--- config.mk ---
export PLATFORM = ihp-sg13g2
export DESIGN_NAME = imm_gen_pipe
export DESIGN_NICKNAME = d
export VERILOG_FILES = /design/src/rtl/imm_gen_pipe.sv
export SDC_FILE = /design/constraint.sdc
export NUM_CORES = 1
export LEC_CHECK = 0
export ABC_AREA = 1
export BUFFER_PORTS_ARGS = -buffer_cell sg13g2_buf_4
export CAP_MARGIN = 10
export CORE_UTILIZATION = 40
export CTS_BUF_LIST = sg13g2_buf_2
export DETAILED_ROUTE_END_ITERATION = 16
export PLACE_DENSITY = 0.66
export RECOVER_POWER = 100
export SETUP_SLACK_MARGIN = 0.05
export SYNTH_ARGS = -nofsm -noshare
export SYNTH_HDL_FRONTEND = slang
export SYNTH_SLANG_ARGS = --single-unit
--- constraint.sdc ---
create_clock -name clk -period 1.2 [get_ports clk]
set_input_delay 0.06 -clock clk [delete_from_list [all_inputs] [get_ports clk]]
set_output_delay 0.06 -clock clk [all_outputs]
set_load 0.005 [all_outputs]
--- src/rtl/imm_gen_pipe.sv ---
// imm_gen_pipe: pipelined RISC-V immediate generator with an elastic
// valid/ready pipeline of STAGES register stages and a sideband tag.
// The format is either given explicitly or auto-decoded from the opcode.
// Optional macro IMM_ERR_EN adds out_err (illegal word flag) and err_cnt
// (saturating count of illegal words delivered).
module imm_gen_pipe #(
    parameter int XLEN   = 32,
    parameter int STAGES = 1,
    parameter int TAGW   = 4
) (
    input  logic             clk,
    input  logic             rst,
    input  logic             in_valid,
    output logic             in_ready,
    input  logic [31:0]      in_instr,
    input  logic [2:0]       in_sel,
    input  logic [TAGW-1:0]  in_tag,
    output logic             out_valid,
    input  logic             out_ready,
    output logic [XLEN-1:0]  out_imm,
    output logic [2:0]       out_fmt,
    output logic [TAGW-1:0]  out_tag
`ifdef IMM_ERR_EN
    ,
    output logic             out_err,
    output logic [7:0]       err_cnt
`endif
);

    localparam logic [2:0] FMT_ILL  = 3'b000;
    localparam logic [2:0] FMT_U    = 3'b001;
    localparam logic [2:0] FMT_I    = 3'b010;
    localparam logic [2:0] FMT_SH   = 3'b011;
    localparam logic [2:0] FMT_B    = 3'b100;
    localparam logic [2:0] FMT_S    = 3'b101;
    localparam logic [2:0] FMT_J    = 3'b110;
    localparam logic [2:0] SEL_AUTO = 3'b111;

    // Explicit selects pass through (000 is already illegal); 111 decodes the opcode.
    function automatic logic [2:0] resolve_fmt(input logic [2:0] sel, input logic [31:0] instr);
        logic [2:0] f;
        f = FMT_ILL;
        if (sel != SEL_AUTO) begin
            f = sel;
        end else begin
            case (instr[6:0])
                7'b0110111, 7'b0010111: f = FMT_U;
                7'b0000011, 7'b1100111: f = FMT_I;
                7'b0010011: f = (instr[14:12] == 3'b001 || instr[14:12] == 3'b101) ? FMT_SH : FMT_I;
                7'b1100011: f = FMT_B;
                7'b0100011: f = FMT_S;
                7'b1101111: f = FMT_J;
                default:    f = FMT_ILL;
            endcase
        end
        return f;
    endfunction

    // Builds a 32-bit signed immediate, then sign-extends it to XLEN.
    // shamt is always non-negative, so sign extension doubles as zero extension.
    function automatic logic signed [XLEN-1:0] build_imm(input logic [2:0] fmt, input logic [31:0] instr);
        logic signed [31:0] raw;
        raw = '0;
        case (fmt)
            FMT_U:  raw = {instr[31:12], 12'b0};
            FMT_I:  raw = {{20{instr[31]}}, instr[31:20]};
            FMT_SH: raw = (XLEN == 64) ? {26'b0, instr[25:20]} : {27'b0, instr[24:20]};
            FMT_B:  raw = {{20{instr[31]}}, instr[7], instr[30:25], instr[11:8], 1'b0};
            FMT_S:  raw = {{21{instr[31]}}, instr[30:25], instr[11:7]};
            FMT_J:  raw = {{12{instr[31]}}, instr[19:12], instr[20], instr[30:21], 1'b0};
            default: raw = '0;
        endcase
        return XLEN'(raw);
    endfunction

    logic [2:0]             in_fmt;
    logic signed [XLEN-1:0] in_imm;

    logic [STAGES-1:0]      vld_p;
    logic [STAGES-1:0]      ld;
    logic [XLEN-1:0]        imm_p [STAGES];
    logic [2:0]             fmt_p [STAGES];
    logic [TAGW-1:0]        tag_p [STAGES];

    // Format resolution and immediate construction ahead of stage 0.
    always_comb begin
        in_fmt = resolve_fmt(in_sel, in_instr);
        in_imm = build_imm(in_fmt, in_instr);
    end

    // Stage k can load when the consumer is ready or any stage from k to the
    // output is empty; written flat so the ready chain has no recursive net.
    always_comb begin
        ld = '0;
        for (int k = 0; k < STAGES; k++) begin
            ld[k] = out_ready;
            for (int j = k; j < STAGES; j++) begin
                if (!vld_p[j]) ld[k] = 1'b1;
            end
        end
    end

    assign in_ready = ld[0];

    // Stage registers: stage 0 takes the decoded input, stage k takes stage k-1.
    // Data only moves with a valid word so stalled outputs stay put.
    always_ff @(posedge clk) begin
        if (rst) begin
            for (int k = 0; k < STAGES; k++) begin
                vld_p[k] <= 1'b0;
                imm_p[k] <= '0;
                fmt_p[k] <= '0;
                tag_p[k] <= '0;
            end
        end else begin
            // stage 0 boundary
            if (ld[0]) begin
                vld_p[0] <= in_valid;
                if (in_valid) begin
                    imm_p[0] <= in_imm;
                    fmt_p[0] <= in_fmt;
                    tag_p[0] <= in_tag;
                end
            end
            // stage 1..STAGES-1 boundaries
            for (int k = 1; k < STAGES; k++) begin
                if (ld[k]) begin
                    vld_p[k] <= vld_p[k-1];
                    if (vld_p[k-1]) begin
                        imm_p[k] <= imm_p[k-1];
                        fmt_p[k] <= fmt_p[k-1];
                        tag_p[k] <= tag_p[k-1];
                    end
                end
            end
        end
    end

    assign out_valid = vld_p[STAGES-1];
    assign out_imm   = imm_p[STAGES-1];
    assign out_fmt   = fmt_p[STAGES-1];
    assign out_tag   = tag_p[STAGES-1];

`ifdef IMM_ERR_EN
    assign out_err = out_valid && (out_fmt == FMT_ILL);

    // Saturating count of illegal words handed to the consumer.
    always_ff @(posedge clk) begin
        if (rst) begin
            err_cnt <= 8'd0;
        end else if (out_valid && out_ready && out_err && (err_cnt != 8'hFF)) begin
            err_cnt <= err_cnt + 8'd1;
        end
    end
`endif

endmodule

# Yosys cells after proc, flatten, opt, wreduce, memory -nomap -nowiden
# Memory sizes are Yosys's and may differ from the RTL's.
# Index checks and enable logic that the tools add are counted.
# word_totals
ff_bits,1
ram_bits,39
in_bits,43
elab_cells,44
n_memories,3
# op_classes
n_eq_ne,17
muxes,17
n_reduce_logical,6
# memory_table
name,depth,word_bits,read_ports,rd_ports_with_merged_regs,wr,line_no,source
imm_p,1,32,1,0,1,81,logic [XLEN-1:0] imm_p [STAGES];
tag_p,1,4,1,0,1,83,logic [TAGW-1:0] tag_p [STAGES];
fmt_p,1,3,1,0,1,82,logic [2:0] fmt_p [STAGES];
# op_table
op,n
$pmux W32 S6,1
$mux W32,1
$reduce_or A32 Y1,1
$eq A7 B7 Y1 const B,3
$pmux W3 S6,1
$eq A7 B5 Y1 const B,2
$eq A7 B6 Y1 const B,2
$eq A3 B3 Y1 const B,4
$mux W1,11
$eq A7 B2 Y1 const B,1
$eq A3 B1 Y1 const B,2
$eq A3 B2 Y1 const B,2
$mux W3,2
$mux W4,1
$reduce_or A2 Y1,2
$reduce_or A4 Y1,1
$ne A3 B3 Y1 const B,1
$reduce_or A3 Y1,1
$logic_or A1 B1 Y1,1

# Longest topological paths before layout
# Gate-level depths: netlist (run 1).
# logic_depth
ltp_word,8
mapped_depth,13
ltp_nobuf,13

# Worst setup path after synthesis (run 1)
# OpenSTA, ideal clock, no wires.
# synth_timing
kind,flip-flop to flip-flop
from,"register vld_p, in the netlist out_valid"
to,memory imm_p[0][1]
setup_time_ns,0.117
arrival_ns,0.914
t_required_ns,1.083
slack_ns,0.169
path_stages_with_launch,8
path_cell_list,dfrbpq_1 nand2b_1 nand2_1 nor2_1 nand2_1 nand2_2 nor2b_1 a21o_1
# synth_via
elab_chain_len,6
# synth_rtl
element,line_no,source
from (decl),79,logic [STAGES-1:0] vld_p;
"from (signal, indexed assignment)",128,vld_p[k] <= vld_p[k-1];
$mux W1 *,98,if (!vld_p[j]) ld[k] = 1'b1;
via in_ready,14,"output logic in_ready,"
$mux W1 *,117,if (ld[0]) begin
$mux W1 *,108,if (rst) begin
$mux W1 (implied by the code) *,120,imm_p[0] <= in_imm;
$reduce_or A32 Y1 (no line),-,
$mux W32 (no line) or $mux W1 (tied branches),-,
to (decl),81,
# The timed path passes the listed nets; every way through them passes the cells marked *.

# Worst setup path in the final report (run 1)
# layout_timing
from,"register vld_p, in the netlist out_valid"
to,memory imm_p[0][5]
# layout_via
elab_chain_len,6
# layout_rtl
element,line_no
$mux W1 *,98
$mux W1 *,117
$mux W1 *,108
$mux W1 (implied by the code) *,120
$reduce_or A32 Y1 (no line),-
$mux W32 (no line) or $mux W1 (tied branches),-
# Mark *: on every way between the ends. The rest lies on a longest branch, timed or not.

==> flow_summary_export.csv, run 1 <==
group,metric,value,unit
finish,mostFrequentLayoutCell,"nand2_1",
detailed_routing,drc,0,
finish,area.growth.synth_to_final,49.9,%
place,gp_congestion,0.512,
die,die_area,17800,sq um
place,dpl_cell_area,5500,sq um
worst_setup_path,startpoint,"out_valid$_SDFFE_PP0P_",
global_routing,grt.total_usage,6.76,%
clocking,clk_latency,260,ps
finish,finish.instance_area,5790,sq um
timing,drv_slew,0,
synth,postSynthAreaPerCell,14.2,sq um
worst_hold_path,min_path_type,"in2reg",
detailed_routing,vias_per_cell,4.81,
worst_setup_path,cp-endpoint,"imm_p[0][5]$_SDFFCE_PN0P_",
worst_setup_path,path_class,"reg2reg",
detailed_routing,post_drt_wl_per_cell,19.8,um
worst_setup_path,startpoint_type,"flop",
timing,fin_crit_sh,86.1,%
die,io-pin-count,84,
timing,setup-tns-final,0,ps
synth,seq_area_frac_synth,50.8,%
detailed_routing,first_pass_iters,4,
synth,synth_cell_type_count,24,
die,rows,25,
power,irDropWorstVdd,6.91,mV
global_routing,overflow,0,
place,dp_slack,-24.4,ps
timing,max_slew_margin,93.2,%
clocking,cts-htree-levels,3,
finish,diodes,0,
global_routing,antenna_found_initial,0,
clocking,cts_buffers,9,
power,power.density,483,nW/um^2
timing,rsz0062_at_grt,"false",
worst_setup_path,cp_max_fo,8,
place,dp_hpwl,6880,um
timing,fin_crit,1030,ps
timing,hold_ws,19.8,ps
worst_setup_path,required,1330,ps
synth,synth_area,3860,sq um
worst_setup_path,ff2ff_setup_slack,170,ps
synth,ys_ff_latch,40,
clocking,tritoncts,"built",
worst_setup_path,rr_startpoint,"out_valid$_SDFFE_PP0P_",
timing,setup_viol,0,
timing,fin_ws,167,ps
timing,hold_viol,0,
detailed_routing,routed_wl,8530,um
power,power.leakage,246,nW
worst_setup_path,worstRegToRegCells,7,
clocking,cts.sinks,40,
clocking,clockBufferDepth,2,
clocking,root_buffer,"buf_2",
detailed_routing,drtAntennaViolNets,0,
die,dieWidth,133,um
die,initial_core_util,41.7,%
clocking,path_clk_slew,70,ps
worst_setup_path,end_kind,"flop",
run_status,status,"finished clean",
synth,synth_cells,271,
timing,max_freq,0.968,GHz
finish,most-common-layout-cells,"103 x nand2_1, 42 x buf_4, 41 x dlygate4sd2_1, 40 x dfrbpq_1, 40 x tiehi",
synth,yosys_warnings,1,
global_routing,grt_max_degree,9,
finish,drive_gt1_share,17.9,%
worst_setup_path,reg2reg_to,"imm_p[0][5]$_SDFFCE_PN0P_",
timing,drv_fanout,0,
timing,skew,12.7,ps
flow_run,cap_viol_max_count,0,
detailed_routing,route.vias.total,2068,
die,core_area,9250,sq um
die,taps,0,
finish,finalNetCount,475,
timing,tightestPinTransition,171,ps
detailed_routing,drtIter0Drc,71,
global_routing,grt_pass1_wl,13200,um
worst_setup_path,critPathArrivalTime,1160,ps
global_routing,grt_pass1_vias,2139,
place,portBuffers,83,
die,dieHeight,133,um
==> synthesized netlist by cell type <==
master / number / area (sq um)
nand2_1: 101 / 733
dfrbpq_1: 40 / 1960
inv_1: 31 / 169
o21ai_1: 28 / 254
nand3_1: 17 / 154
nand2_2: 10 / 109
nor2_1: 6 / 43.5
nor2b_1: 6 / 54.4
a21o_1: 4 / 50.8
a22oi_1: 4 / 43.4
buf_1: 3 / 21.8
buf_8: 3 / 70.8
nor2b_2: 3 / 38.1
inv_4: 2 / 21.8
nand2b_1: 2 / 18.1
nand4_1: 2 / 21.8
nor2_2: 2 / 21.8
a21oi_1: 1 / 9.07
a21oi_2: 1 / 14.5
buf_2: 1 / 9.07
buf_4: 1 / 14.5
inv_2: 1 / 7.26
nand2b_2: 1 / 14.5
tiehi: 1 / 7.26
==> flip-flops by register name, indices dropped and copies added, names as in the netlist <==
register,count
imm_p,32
tag_p,4
out_valid,1
fmt_p,3
==> routing by layer <==
metal | vias up | global-route usage, % | wire [um]
Metal1 | 1159 | - | -
Metal2 | 887 | 17.3 | 4750
Metal3 | 22 | 10.5 | 3700
Metal4 | 0 | 0 | 89
Metal5 | - | 0 | 0
==> stage by stage <==
stage / cells / power [mW] / utilization, %
global placement: 408 / 2.39 / 59.5
global route: 430 / 2.91 / 62.5
CTS: 429 / 2.84 / 62.5
detailed placement: 408 / 2.40 / 59.5
finish: 430 / 2.80 / 62.5
floorplan: 310 / 2.14 / -
==> worst min-delay path by stage <==
stage          cells past startpoint                   endpoint  startpoint
2_1_floorplan                      1     out_valid$_SDFFE_PP0P_         rst
3_5_place_dp                       2     out_valid$_SDFFE_PP0P_         rst
5_1_grt                            3  fmt_p[0][1]$_SDFFCE_PN0P_   in_sel[1]
6_report                           3  fmt_p[0][1]$_SDFFCE_PN0P_   in_sel[1]
3_3_place_gp                       2     out_valid$_SDFFE_PP0P_         rst
4_1_cts                            3     out_valid$_SDFFE_PP0P_    in_valid
==> cell families (layout without fill, tap and decap cells) <==
kind of cell	after synthesis	count (layout)	share of synthesized area (%)
and+or+nand+nor	150	150	31.3
DFF	40	40	50.8
AOI/OAI and AO/OA	38	38	9.63
other	1	40	0.188
buffers and inverters	42	162	8.13
==> critical path: stages, from the launching register on <==
cell and delay, ps:
dfrbpq_1 190, nand2b_1 80, nand2_2 80, nand2_1 50, buf_1 170, buf_2 170
nand3_1 110, o21ai_1 50
==> report_power, final <==
part / total [mW] / switching [mW] / internal (mW)
Clock: 0.431 / 0.283 / 0.148
Combinational: 0.447 / 0.198 / 0.250
Sequential: 1.92 / 0.0218 / 1.90
Total: 2.80 / 0.503 / 2.29
==> cell type report <==
class                   instances  area, sq um
clock buffers                   9         81.6
fillers                       520         3470
inverters                      34          192
multi-input cells             188         1580
flip-flops and latches         40         1960
tie cells                      40          290
repair buffers                119         1690
==> what timing repair did <==
item / in CTS / in global routing
hold endpoints to repair: 12 / 1
hold buffers: 12 / 1
gates resized for setup: 0 / 3
endpoints found under the setup margin: 0 / 24
setup buffers: 0 / 0
Power figures use the tool's default switching activity.
==> run 2: changes to the inputs <==
Settings changed: RECOVER_POWER 100 to unset.
==> flow_summary_export.csv, run 2 (synthesis gave the netlist of run 1 again) <==
group,metric,value,unit
finish,area.growth.synth_to_final,50.4,%
worst_setup_path,startpoint_type,"flop",
timing,max_slew_margin,93.2,%
finish,largest-register,"imm_p",
global_routing,grt_pass1_wl,13200,um
clocking,cts_setup_buffers,0,
global_routing,grt_max_degree,9,
detailed_routing,drtIter0Drc,70,
power,switching_share,18.0,%
detailed_routing,vias_per_cell,4.78,
clocking,tritoncts,"built",
clocking,clk_latency,260,ps
die,taps,0,
timing,drv_fanout,0,
power,switchingPower,0.509,mW
worst_setup_path,crit_path_frequent_cell,"nand2_2",
detailed_routing,route.vias.total,2054,
worst_setup_path,critPathMaxStageDelay,200,ps
worst_setup_path,startpoint,"out_valid$_SDFFE_PP0P_",
timing,rsz0062_at_grt,"false",
worst_setup_path,cpMaxStageDelayCell,"dfrbpq_1",
timing,hold_viol,0,
die,dieWidth,133,um
worst_setup_path,worstPathCellList,"nand2b_1, nand2_2, nor2_2, nand2_1, nand2_2, buf_8, nor2b_1, a21o_1",
clocking,path_clk_slew,70,ps
flow_run,cap_viol_max_count,0,
finish,drive_gt1_share,28.8,%
die,core_area,9250,sq um
finish,final_util,62.7,%
finish,finalNetCount,475,
run_status,status,"finished clean",
global_routing,grt.total_usage,6.76,%
global_routing,overflow,0,
clocking,cts-htree-levels,3,
place,dp_hpwl,6880,um
place,portBuffers,83,
place,gp_congestion,0.512,
worst_setup_path,cp_max_fo,6,
power,clkPwrFrac,15.2,%
timing,tightestPinTransition,171,ps
die,io-pin-count,84,
die,dieHeight,133,um
timing,fin_crit,1060,ps
worst_hold_path,min_path_type,"in2reg",
place,dpl_cell_area,5500,sq um
power,power.leakage,254,nW
clocking,cts.sinks,40,
die,rows,25,
worst_setup_path,required,1340,ps
power,power.internal,2.31,mW
power,power.density,485,nW/um^2
clocking,root_buffer,"buf_2",
detailed_routing,post_drt_wl_per_cell,19.7,um
power,combPwrFrac,16.5,%
detailed_routing,first_pass_iters,4,
timing,drv_slew,0,
timing,fin_crit_sh,88.2,%
die,die_area,17800,sq um
clocking,cts_buffers,9,
global_routing,grt_pass1_vias,2139,
timing,setup_viol,0,
detailed_routing,routed_wl,8490,um
worst_hold_path,hp-start,"in_sel[1]",
worst_setup_path,end_kind,"flop",
detailed_routing,drtAntennaViolNets,0,
finish,most-common-layout-cells,"100 x nand2_1, 83 x buf_4, 40 x dfrbpq_1, 40 x tiehi, 31 x inv_1",
finish,mostFrequentLayoutCell,"nand2_1",
worst_setup_path,critPathArrivalTime,1190,ps
power,power_frac_seq,68.3,%
detailed_routing,drc,0,
finish,largest_reg_flops,32,
timing,setup-tns-final,0,ps
finish,top_regs,"imm_p x32, tag_p x4, fmt_p x3",
worst_setup_path,rr_startpoint,"out_valid$_SDFFE_PP0P_",
worst_setup_path,path_class,"reg2reg",
power,irDropWorstVdd,7.23,mV
die,initial_core_util,41.7,%
timing,skew,12.4,ps
timing,max_freq,0.945,GHz
global_routing,antenna_found_initial,0,
clocking,clockBufferDepth,2,
finish,finish.instance_area,5810,sq um
finish,diodes,0,
[run 2: cell count changes in the layout (fill, tap and decap cells not counted), moves of 2 or more]
cell,change
dlygate4sd2_1,-41
buf_1,-2
buf_4,+41
buf_2,+2
nand2_2,+3
nand2_1,-3
[run 2: power groups by stage]
stage / registers, mW / clock network (mW) / logic (mW)
6_report: 1.93 / 0.428 / 0.465
5_1_grt: 1.93 / 0.494 / 0.514
4_1_cts: 1.92 / 0.447 / 0.466
3_5_place_dp: 1.96 / 0 / 0.439
3_3_place_gp: 1.96 / 0 / 0.434
2_1_floorplan: 1.95 / 0 / 0.186
[run 2: cell type report]
cell class / count / area [sq um]
Inverter: 34 / 198
Timing Repair Buffer: 119 / 1690
Fill cell: 514 / 3450
Sequential cell: 40 / 1960
Tie cell: 40 / 290
Multi-Input combinational cell: 188 / 1590
Clock buffer: 9 / 81.6
[run 2: metal layers]
layer | up-vias | track usage (%) | wire, um | part of all wire [%]
Metal5 | - | 0 | 0 | 0
Metal2 | 876 | 17.3 | 4690 | 55
Metal1 | 1161 | - | - | -
Metal4 | 0 | 0 | 86 | 1.0
Metal3 | 17 | 10.5 | 3710 | 44
[run 2: worst max-delay path, delay by kind of cell, from the launching register on]
family	cells	cell delay, ps
AOI/OAI and AO/OA	1	90
and+or+nand+nor	6	550
buffers and inverters	1	90
DFF	1	200
[run 2: path summary, 6_finish.rpt]
path                                              endpoint  slack, ps  cells after the start
worst max-delay path             imm_p[0][1]$_SDFFCE_PN0P_        140                      8
worst min-delay path             fmt_p[0][1]$_SDFFCE_PN0P_         30                      3
worst max register to register   imm_p[0][1]$_SDFFCE_PN0P_        140                      8
worst min register to register  imm_p[0][19]$_SDFFCE_PN0P_        300                      2
[run 2: per-stage QoR]
stage / cells / setup WS [ps] / hold slack [ps] / total power, mW
floorplan: 310 / 169 / 113 / 2.14
global placement: 408 / -13.9 / 195 / 2.39
detailed placement: 408 / -24.4 / 196 / 2.40
CTS: 429 / 65.1 / 1.56 / 2.84
global route: 430 / 43.3 / 9.72 / 2.94
finish: 430 / 142 / 30.6 / 2.82
[run 2: repair_timing]
item / in CTS / in global routing
gates resized for setup: 0 / 3
hold buffers: 12 / 1
endpoints found under the hold margin: 12 / 1
setup endpoints to repair: 0 / 24
==> run 3: changes to the inputs <==
--- a/config.mk
+++ b/config.mk
@@ -9,8 +9,7 @@
 export BUFFER_PORTS_ARGS = -buffer_cell sg13g2_buf_4
 export CAP_MARGIN = 10
-export CORE_UTILIZATION = 40
+export CORE_UTILIZATION = 25
 export CTS_BUF_LIST = sg13g2_buf_2
 export DETAILED_ROUTE_END_ITERATION = 16
-export PLACE_DENSITY = 0.66
 export SETUP_SLACK_MARGIN = 0.05
 export SYNTH_ARGS = -nofsm -noshare
==> constraint.sdc (replaced) <==
create_clock -name clk -period 1.2 [get_ports clk]
set_input_delay 0.06 -clock clk [delete_from_list [all_inputs] [get_ports clk]]
set_output_delay 0.06 -clock clk [all_outputs]
set_load 0.02 [all_outputs]
==> flow_summary_export.csv, run 3 (synthesis gave the netlist of run 1 again) <==
group,metric,value,unit
timing,rsz0062_at_grt,"false",
worst_setup_path,ff2ff_setup_slack,180,ps
worst_setup_path,path_buf_inv,1,
finish,fillers,979,
worst_setup_path,required,1340,ps
timing,drv_fanout,0,
global_routing,grt_max_degree,9,
worst_setup_path,cp_max_fo,6,
finish,mostFrequentLayoutCell,"nand2_1",
finish,regArea,1960,sq um
global_routing,grt.total_usage,5.03,%
place,dp_hpwl,7540,um
clocking,cts_buffers,9,
detailed_routing,wl_metal3,3800,um
clocking,clk_latency,260,ps
die,io-pin-count,84,
finish,diodes,0,
die,rows,32,
die,core_area,15000,sq um
timing,max_slew_margin,93.3,%
worst_hold_path,min_path_type,"in2reg",
global_routing,grt_busiest_layer,"Metal2",
detailed_routing,routed_wl,9170,um
detailed_routing,drc,0,
worst_setup_path,end_kind,"flop",
die,dieWidth,159,um
clocking,clockBufferDepth,2,
power,irDropWorstVdd,6.60,mV
clocking,cts.sinks,40,
detailed_routing,routedLengthmetal2,5310,um
timing,max_freq,0.981,GHz
worst_setup_path,worstRegToRegCells,8,
timing,fin_crit_sh,84.9,%
worst_setup_path,critPathMaxStageDelay,210,ps
worst_setup_path,startpoint_type,"flop",
detailed_routing,route.vias.total,2076,
global_routing,grt_use_metal3,7.52,%
finish,area.growth.synth_to_final,52.4,%
die,die_area,25400,sq um
finish,drive_gt1_share,28.7,%
finish,multi_input_area,1600,sq um
global_routing,antenna_found_initial,0,
detailed_routing,first_pass_iters,5,
worst_hold_path,hp-start,"in_instr[31]",
timing,setup_viol,0,
worst_setup_path,crit_path_frequent_cell,"nand2_2",
detailed_routing,drtAntennaViolNets,0,
detailed_routing,wl_metal4,72,um
detailed_routing,post_drt_wl_per_cell,20.8,um
clocking,cts-htree-levels,3,
worst_setup_path,worstPathCellList,"nand2b_2, nand2_2, nor2_2, nand2_2, nor2b_2, buf_1, nand3_1, o21ai_1",
detailed_routing,vias_per_cell,4.70,
finish,largest-register,"imm_p",
power,power.density,489,nW/um^2
power,power.leakage,602,nW
run_status,status,"finished clean",
global_routing,grtUsagemetal4,0,%
clocking,tritoncts,"built",
global_routing,grt_pass1_vias,2169,
die,dieHeight,159,um
finish,final_util,39.3,%
die,initial_core_util,25.8,%
worst_setup_path,cpMaxStageDelayCell,"dfrbpq_2",
place,gp_congestion,0.506,
timing,fin_crit,1020,ps
place,portBuffers,83,
finish,most-common-layout-cells,"99 x nand2_1, 84 x buf_4, 40 x tiehi, 39 x dfrbpq_1, 31 x inv_1",
finish,finalNetCount,487,
clocking,path_clk_slew,80,ps
die,taps,0,
worst_hold_path,min_to,"imm_p[0][31]$_SDFFCE_PN0P_",
worst_setup_path,crit_family,"simple AND/OR/NAND/NOR gates",
finish,largest_reg_flops,32,
detailed_routing,drtIter0Drc,65,
worst_setup_path,path_class,"reg2reg",
global_routing,grt_pass1_wl,14200,um
global_routing,gr-usage-metal2,13.3,%
timing,setup-tns-final,0,ps
power,finalPower,2.88,mW
clocking,root_buffer,"buf_2",
finish,top_regs,"imm_p x32, tag_p x4, fmt_p x3",
timing,drv_slew,0,
timing,hold_viol,0,
flow_run,cap_viol_max_count,0,
timing,tightestPinTransition,169,ps
timing,skew,16.0,ps
worst_hold_path,hold_depth,3,
global_routing,overflow,0,
worst_setup_path,rr_startpoint,"out_valid$_SDFFE_PP0P_",
worst_setup_path,reg2reg_to,"imm_p[0][7]$_SDFFCE_PN0P_",
worst_setup_path,critPathArrivalTime,1160,ps
[run 3: layer usage]
metal	up-vias	part of all wire [%]
Metal1	1182	-
Metal2	874	58
Metal3	20	41
Metal4	0	0.78
Metal5	-	0
[run 3: through the flow]
stage | hold slack [ps] | instance area [sq um] | cells | setup WS [ps]
finish | 23.3 | 5890 | 442 | 181
floorplan | 113 | 4150 | 310 | 64.8
CTS | 5.64 | 5850 | 440 | 58.2
detailed placement | 197 | 5590 | 420 | -41.8
global placement | 195 | 5590 | 420 | -22.3
global route | 3.99 | 5890 | 442 | 61.9
[run 3: worst max-delay path by stage]
stage	from	end	slack, ps	cells past startpoint
6_report	out_valid$_SDFFE_PP0P_	imm_p[0][7]$_SDFFCE_PN0P_	180	8
4_1_cts	out_valid$_SDFFE_PP0P_	imm_p[0][31]$_SDFFCE_PN0P_	60	8
2_1_floorplan	out_valid$_SDFFE_PP0P_	imm_p[0][1]$_SDFFCE_PN0P_	60	6
3_5_place_dp	in_instr[5]	imm_p[0][3]$_SDFFCE_PN0P_	-40	14
3_3_place_gp	in_instr[3]	imm_p[0][4]$_SDFFCE_PN0P_	-20	12
5_1_grt	out_valid$_SDFFE_PP0P_	imm_p[0][8]$_SDFFCE_PN0P_	60	7
[run 3: tightest hold or removal path, stage by stage]
cell	delay, ps
buf_4	70
nand3_1	60
o21ai_1	50
[run 3: cell type report]
| class | count | area share, % |
|---|---|---|
| Multi-Input combinational cell | 188 | 27.1 |
| Sequential cell | 40 | 33.3 |
| Clock buffer | 9 | 1.39 |
| Timing Repair Buffer | 131 | 29.9 |
| Tie cell | 40 | 4.93 |
| Inverter | 34 | 3.36 |
[run 3: power by group]
part           internal (mW)  switching (mW)
clock                  0.148           0.288
combinational          0.270           0.248
sequential              1.90          0.0290
[run 3: repair_timing]
action	4_1_cts	5_1_grt
resized for setup	0	4
setup buffers	0	1
hold buffers	11	1
endpoints found under the hold margin	11	1
endpoints found under the setup margin	0	27
